**config.mk**
```make
export PLATFORM = asap7
export DESIGN_NAME = clk_div_multi
export DESIGN_NICKNAME = d
export VERILOG_FILES = /design/src/rtl/clk_div_multi.sv
export SDC_FILE = /design/constraint.sdc
export NUM_CORES = 1
export LEC_CHECK = 0
export BUFFER_PORTS_ARGS = -buffer_cell BUFx2_ASAP7_75t_R
export CAP_MARGIN = 25
export CORE_MARGIN = 1
export CORE_UTILIZATION = 45
export CORNER = TC
export DETAILED_ROUTE_END_ITERATION = 8
export GPL_ROUTABILITY_DRIVEN = 0
export SLEW_MARGIN = 20
export SYNTH_ARGS = -nofsm -noshare
export SYNTH_HDL_FRONTEND = slang
export SYNTH_SLANG_ARGS = --single-unit
```
**constraint.sdc**
```tcl
# times in ps, capacitances in fF
create_clock -name CLK -period 1446 [get_ports CLK]
set_input_delay 289.2 -clock CLK [delete_from_list [all_inputs] [get_ports CLK]]
set_output_delay 289.2 -clock CLK [all_outputs]
set_load 2 [all_outputs]
```
**src/rtl/clk_div_multi.sv**
```systemverilog
// clk_div_multi: multi-channel programmable clock divider producing per-channel
// tick strobes and square waves, with divisor changes deferred to period boundaries.
module clk_div_multi #(
  parameter int CHANNELS = 4,
  parameter int DIV_W = 16,
  parameter int DEF_DIV = 5208,
  localparam int CH_W = (CHANNELS > 1) ? $clog2(CHANNELS) : 1
) (
  input  logic                CLK,
  input  logic                RST,
  input  logic                WR_EN,
  input  logic [CH_W-1:0]     WR_CH,
  input  logic [DIV_W-1:0]    WR_DIV,
  input  logic [CHANNELS-1:0] CH_EN,
  input  logic                SYNC,
  output logic [CHANNELS-1:0] TICK,
  output logic [CHANNELS-1:0] CLK_OUT,
  output logic [CHANNELS-1:0] PEND
);
  localparam logic [DIV_W-1:0] ONE = DIV_W'(1);
  localparam logic [DIV_W-1:0] TWO = DIV_W'(2);
  localparam logic [DIV_W-1:0] RST_DIV = DIV_W'(DEF_DIV);
  for (genvar c = 0; c < CHANNELS; c++) begin : g_ch
    logic [DIV_W-1:0] cnt_q, cnt_d, act_q, act_d, pdiv_q, pdiv_d, n_cur, n_new;
    logic pv_q, pv_d, tick_q, tick_d, clk_q, clk_d, en, wr, wrap, apply;
    always_comb begin
      en = CH_EN[c];
      wr = WR_EN && (WR_CH == CH_W'(c));
      n_cur = (act_q < TWO) ? TWO : act_q;
      wrap = cnt_q == n_cur - ONE;
      // pending value is consumed before any same-edge write re-arms it
      apply = en && pv_q && (SYNC || wrap);
      act_d = apply ? pdiv_q : (wr && !en) ? WR_DIV : act_q;
      pdiv_d = (wr && en) ? WR_DIV : pdiv_q;
      pv_d = wr ? en : apply ? 1'b0 : pv_q;
      n_new = (act_d < TWO) ? TWO : act_d;
      cnt_d = (!en || SYNC || wrap) ? '0 : cnt_q + ONE;
      tick_d = en && !SYNC && wrap;
      clk_d = en && (SYNC || (cnt_d < (n_new >> 1)));
    end
    always_ff @(posedge CLK or posedge RST) begin
      if (RST) begin
        cnt_q <= '0;
        act_q <= RST_DIV;
        pdiv_q <= RST_DIV;
        pv_q <= 1'b0;
        tick_q <= 1'b0;
        clk_q <= 1'b0;
      end else begin
        cnt_q <= cnt_d;
        act_q <= act_d;
        pdiv_q <= pdiv_d;
        pv_q <= pv_d;
        tick_q <= tick_d;
        clk_q <= clk_d;
      end
    end
    assign TICK[c] = tick_q;
    assign CLK_OUT[c] = clk_q;
    assign PEND[c] = pv_q;
  end
endmodule

```
======== Word-level counts from Yosys, hierarchy flattened ========
Index checks and enable logic that the tools add are counted.
operators by class
  divide/modulo/power cells ............... 0
  bitwise operators ....................... 0
  $lt $le $gt $ge ......................... 12
  $mul .................................... 0
  muxes and demuxes ....................... 28
  equal/unequal tests ..................... 7
  reduce and logical (&&, ||, !) cells .... 58
  shifts and indexed selects .............. 0
  $add $sub $neg .......................... 8
operators with widths
  kind                                                          number
  2-to-1 mux 16 bit                                             20
  less-than comparator 16 x 2 -> 1 bit (second input constant)  8
  adder 16 x 1 -> 16 bit (second input constant)                4
  == test 16 bit                                                4
  less-than comparator 16 x 15 -> 1 bit                         4
  subtractor 16 x 1 -> 16 bit (second input constant)           4
  logical AND 1 bit                                             32
  logical OR 1 bit                                              16
  2-to-1 mux 1 bit                                              8
  nonzero test 2 bit                                            4
  zero test 1 bit                                               5
  == test 2 bit (second input constant)                         2
  == test 2 x 1 -> 1 bit (second input constant)                1
  zero test 2 bit                                               1
storage, ports and cells
  bits in read-only memories .............. 0
  logic and storage cells ................. 137
  register bits after elaboration ......... 204
  output and inout port bits .............. 12
  bits in latches ......................... 0
  bits of input ports ..................... 26
  bits in writable memories ............... 0
  memories kept ........................... 0

======== Longest topological paths before layout ========
  word-level depth ........................ 12
  mapped depth ............................ 18
  mapped depth without buffers ............ 15

======== Least setup slack after synthesis ========
No wires, ideal clock.
  path kind ............................... in2reg
  from .................................... input port WR_EN
  to ...................................... register g_ch[1].clk_q
  data arrival time ....................... 655.0 ps
  path slack .............................. 771.5 ps
  path buffers ............................ 2
  stages on the path ...................... 13
  setup time .............................. 19.6 ps
  path through ............................ NAND2x1 > OR2x2 > NOR2x1 > BUFx2 > BUFx2 > NOR2x1 > AO21x1 > OR3x1 > OR5x1 > AOI21x1 > OA211x2 > OA31x2 > OA211x2
on the way
  cells in the longest elaborated chain, start to end .. 9
RTL lines
  item                                       RTL line  RTL
  start, declared                            11        input logic WR_EN,
  logical AND 1 bit (*)                      28        wr = WR_EN && (WR_CH == CH_W'(c));
  logical AND 1 bit (*)                      33        act_d = apply ? pdiv_q : (wr && !en) ? WR_DIV : act_q;
  2-to-1 mux 16 bit (*) (2 in series)        33
  less-than comparator 16 x 2 -> 1 bit       36        n_new = (act_d < TWO) ? TWO : act_d;
  2-to-1 mux 16 bit (*)                      36
  less-than comparator 16 x 15 -> 1 bit (*)  39        clk_d = en && (SYNC || (cnt_d < (n_new >> 1)));
  logical OR 1 bit (*)                       39
  logical AND 1 bit (*)                      39
  net g_ch[1].clk_d                          25        logic pv_q, pv_d, tick_q, tick_d, clk_q, clk_d, en, wr, wrap, apply;
  end signal, assigned                       55        clk_q <= clk_d;
  end, declared                              25
The timed path passes the listed nets; every way through them passes the cells marked *.
A chain may end at the register's enable or synchronous reset.

======== Final worst setup path ========
  from .................................... input port WR_CH[0]
  to ...................................... register g_ch[3].clk_q
on the way
  cells in the longest elaborated chain, start to end .. 10
RTL lines
  item                                       RTL line  RTL
  start, declared                            12        input logic [CH_W-1:0] WR_CH,
  == test 2 bit (*)                          28
  logical AND 1 bit (*)                      28
  logical AND 1 bit (*)                      33
  2-to-1 mux 16 bit (*) (2 in series)        33
  less-than comparator 16 x 2 -> 1 bit       36
  2-to-1 mux 16 bit (*)                      36
  less-than comparator 16 x 15 -> 1 bit (*)  39
  logical OR 1 bit (*)                       39
  logical AND 1 bit (*)                      39
  net g_ch[3].clk_d                          25
  end signal, assigned                       55
  end, declared                              25
Marks and branches as above.

==> results.json <==
{
  "fin_tns_setup_ps": 0,
  "insertion_delay_ps": 84,
  "synth.avg_cell_area_um2": 0.132,
  "setup.worst_path.end_class": "flip-flop",
  "synth-async-reset-ratio": 1.00,
  "finalNonFillerCells": 2057,
  "grt_max_degree": 92,
  "cts_root_buffer": "BUFx8",
  "vias": 16300,
  "rows": 83,
  "dp.cells": 2031,
  "ioPinCount": 38,
  "finalSetupViolations": 0,
  "r2r_start": "g_ch[1].act_q[9]",
  "p_seq_frac": 0.366,
  "dieWidth_um": 24.7,
  "cts.sinks": 204,
  "drc": 0,
  "worst_ep_arrival_time_ps": 786,
  "worst-setup-path-type": "input pin to flip-flop",
  "rsz0062_at_grt": "no",
  "drtPass1Iterations": 4,
  "first_iter_violations": 386,
  "finalWirelength_um": 5230,
  "cts_buffers": 14,
  "crit_path_start": "WR_CH[0]",
  "multi_input_area_um2": 137,
  "yosysSeqAreaShare": 0.333,
  "status": "complete, no violations",
  "synth_flop_cell": "DFFASRHQNx1",
  "core_um2": 508,
  "ctsHoldBuffers": 0,
  "path_cells": "BUFx2 > AND3x1 > NAND2x1 > BUFx6f > NOR2x1 > AO21x1 > OA211x2 > OR3x1 > AO33x2 > OR4x1 > OR5x1 > OA221x2 > OA21x2",
  "relSlewSlack": 0.278,
  "wl_per_cell_um": 2.54,
  "place_hpwl_um": 3910,
  "syn_area_um2": 232,
  "post-route-period-util": 0.493,
  "final_cell_mix": "DFFASRHQNx1 (204), TIEHIx1 (204), NAND2x1 (190)",
  "start_util": 0.457,
  "fmax_mhz": 1400,
  "hp-class": "flip-flop to flip-flop",
  "p_total_w": 0.000580,
  "nNetsFinal": 1909,
  "cpPeakStageDelay_ps": 62,
  "drive_gt1_frac": 0.298,
  "grt_pass1_vias": 14400,
  "slowest_stage": "NAND2x1",
  "die_h_um": 24.7,
  "final_antenna_net_count": 0,
  "grt_pass1_wl_um": 8010,
  "fill_cells": 2691,
  "startpoint_type": "input pin",
  "worst_pin_slew_ps": 231,
  "post_cts_resized": 0,
  "regArea_um2": 77.3,
  "timing.critical_path.required_ps": 1520,
  "final.min_clock_period_ps": 712,
  "worst-path-buf-inv": 2,
  "cts.reportedPaths.clkPinSlew_ps": 16,
  "h-tree-depth": 1,
  "syn_inst": 1762,
  "cap_viol_max_count": 0,
  "postCtsSetupRepairBufs": 0,
  "internal_power_w": 0.000365,
  "path_delay_family": "simple AND/OR/NAND/NOR gates",
  "dieArea_um2": 611,
  "drv_slew": 0,
  "ir_worst_vdd_mv": 0.918,
  "grt_usage": 0.101,
  "p_leak_nw": 176,
  "cts.path.max_buffers": 3,
  "final_hold_viol_count": 0,
  "min_from": "g_ch[0].pdiv_q[11]",
  "ys_types": 49,
  "combinationalPowerShare": 0.392,
  "area_growth_syn_to_layout_pct": 5.33,
  "antenna_cells": 0,
  "grt-ovfl-total": 0,
  "synth_warnings": 1,
  "p_sw_w": 0.000215,
  "pwr-share-clk": 0.242,
  "p_per_area_nw_per_um2": 2370,
  "crit_fanout": 12,
  "portBuffers": 37,
  "viasPerCell": 7.93,
  "fin_skew_ps": 8.32,
  "tritoncts": "built",
  "switching_share": 0.371,
  "synth_seq_cells": 204
}
metal layers:
| layer | vias to the layer above | part of all wire | wire, um | global-route usage |
|---|---|---|---|---|
| M7 | - | 0 | 0 | 0 |
| M2 | 9351 | 0.40 | 2110 | 0.254 |
| M4 | 74 | 0.072 | 378 | 0.0120 |
| M6 | 0 | 0 | 0 | 0 |
| M3 | 794 | 0.51 | 2650 | 0.210 |
| M5 | 0 | 0.019 | 97 | 0.0166 |
| M1 | 6090 | - | - | - |
per-stage QoR:
stage / util / worst slack (ps) / hold WS, ps / area, um2
3_5_place_dp: 0.469 / 602 / 70.0 / 239
4_1_cts: 0.481 / 688 / 68.0 / 244
2_1_floorplan: - / 315 / 64.3 / 241
6_report: 0.481 / 734 / 68.4 / 245
3_3_place_gp: 0.469 / 613 / 70.7 / 238
5_1_grt: 0.481 / 729 / 70.6 / 245
cell type report:
cell class              count  share of cell area
clock buffers              19              0.0211
clock inverters             5             0.00268
tie cells                 204              0.0365
inverters                 146              0.0263
multi-input cells        1266               0.562
well taps                 166              0.0198
flip-flops and latches    204               0.316
repair buffers             47              0.0158
synth_stat cells, types with 14 or more instances:
master       count  area share
AO21x1         114       0.043
XOR2x2          51       0.035
OA21x2         144       0.063
AND5x1          20       0.010
OR5x1           14      0.0070
NOR2x1          81       0.031
OR2x2           49       0.018
AND3x1          76       0.029
XNOR2x2         89       0.061
OA211x2         35       0.018
AOI21x1         24       0.012
AND4x1          58       0.025
NAND2x1        190       0.072
AND2x2          71       0.027
BUFx3           16      0.0060
OR4x1           22      0.0097
AO221x1         15      0.0094
BUFx2          125       0.039
DFFASRHQNx1    204        0.33
INVx1          146       0.027
OAI21x1         35       0.018
OR3x1           64       0.024
state kept, by name, indices dropped and copies added (netlist names):
| register | count |
|---|---|
| g_ch.clk_q | 4 |
| g_ch.pv_q | 4 |
| g_ch.cnt_q | 64 |
| g_ch.tick_q | 4 |
| g_ch.act_q | 64 |
| g_ch.pdiv_q | 64 |
power by group through the flow:
stage | clock (W) | sequential [W] | combinational [W]
global route | 0.000148 | 0.000215 | 0.000238
floorplan | 0 | 0.000200 | 0.000220
CTS | 0.000143 | 0.000212 | 0.000227
finish | 0.000140 | 0.000212 | 0.000228
global placement | 0 | 0.000215 | 0.000225
detailed placement | 0 | 0.000215 | 0.000226
cell families after synthesis:
family | after synthesis | share of synthesized area
AO/OA/AOI/OAI | 443 | 0.218
XOR/XNOR | 141 | 0.0974
adder cells (fa/ha/maj) | 13 | 0.00734
buffers and inverters | 291 | 0.0751
flip-flops | 204 | 0.333
other | 1 | 0.000188
AND/OR/NAND/NOR | 669 | 0.269
path summary, 6_finish.rpt:
kind / endpoint / slack, ps / cells past startpoint
worst max-delay path: g_ch[3].clk_q / 734 / 13
worst min-delay path: g_ch[0].act_q[11] / 68 / 1
worst max register to register: g_ch[1].clk_q / 777 / 13
worst min register to register: g_ch[0].act_q[11] / 68 / 1
max in group asynchronous: g_ch[0].act_q[12] / 1001 / 3
min in group asynchronous: g_ch[1].pdiv_q[5] / 234 / 2
No activity file was read; power rests on OpenSTA's default activity.
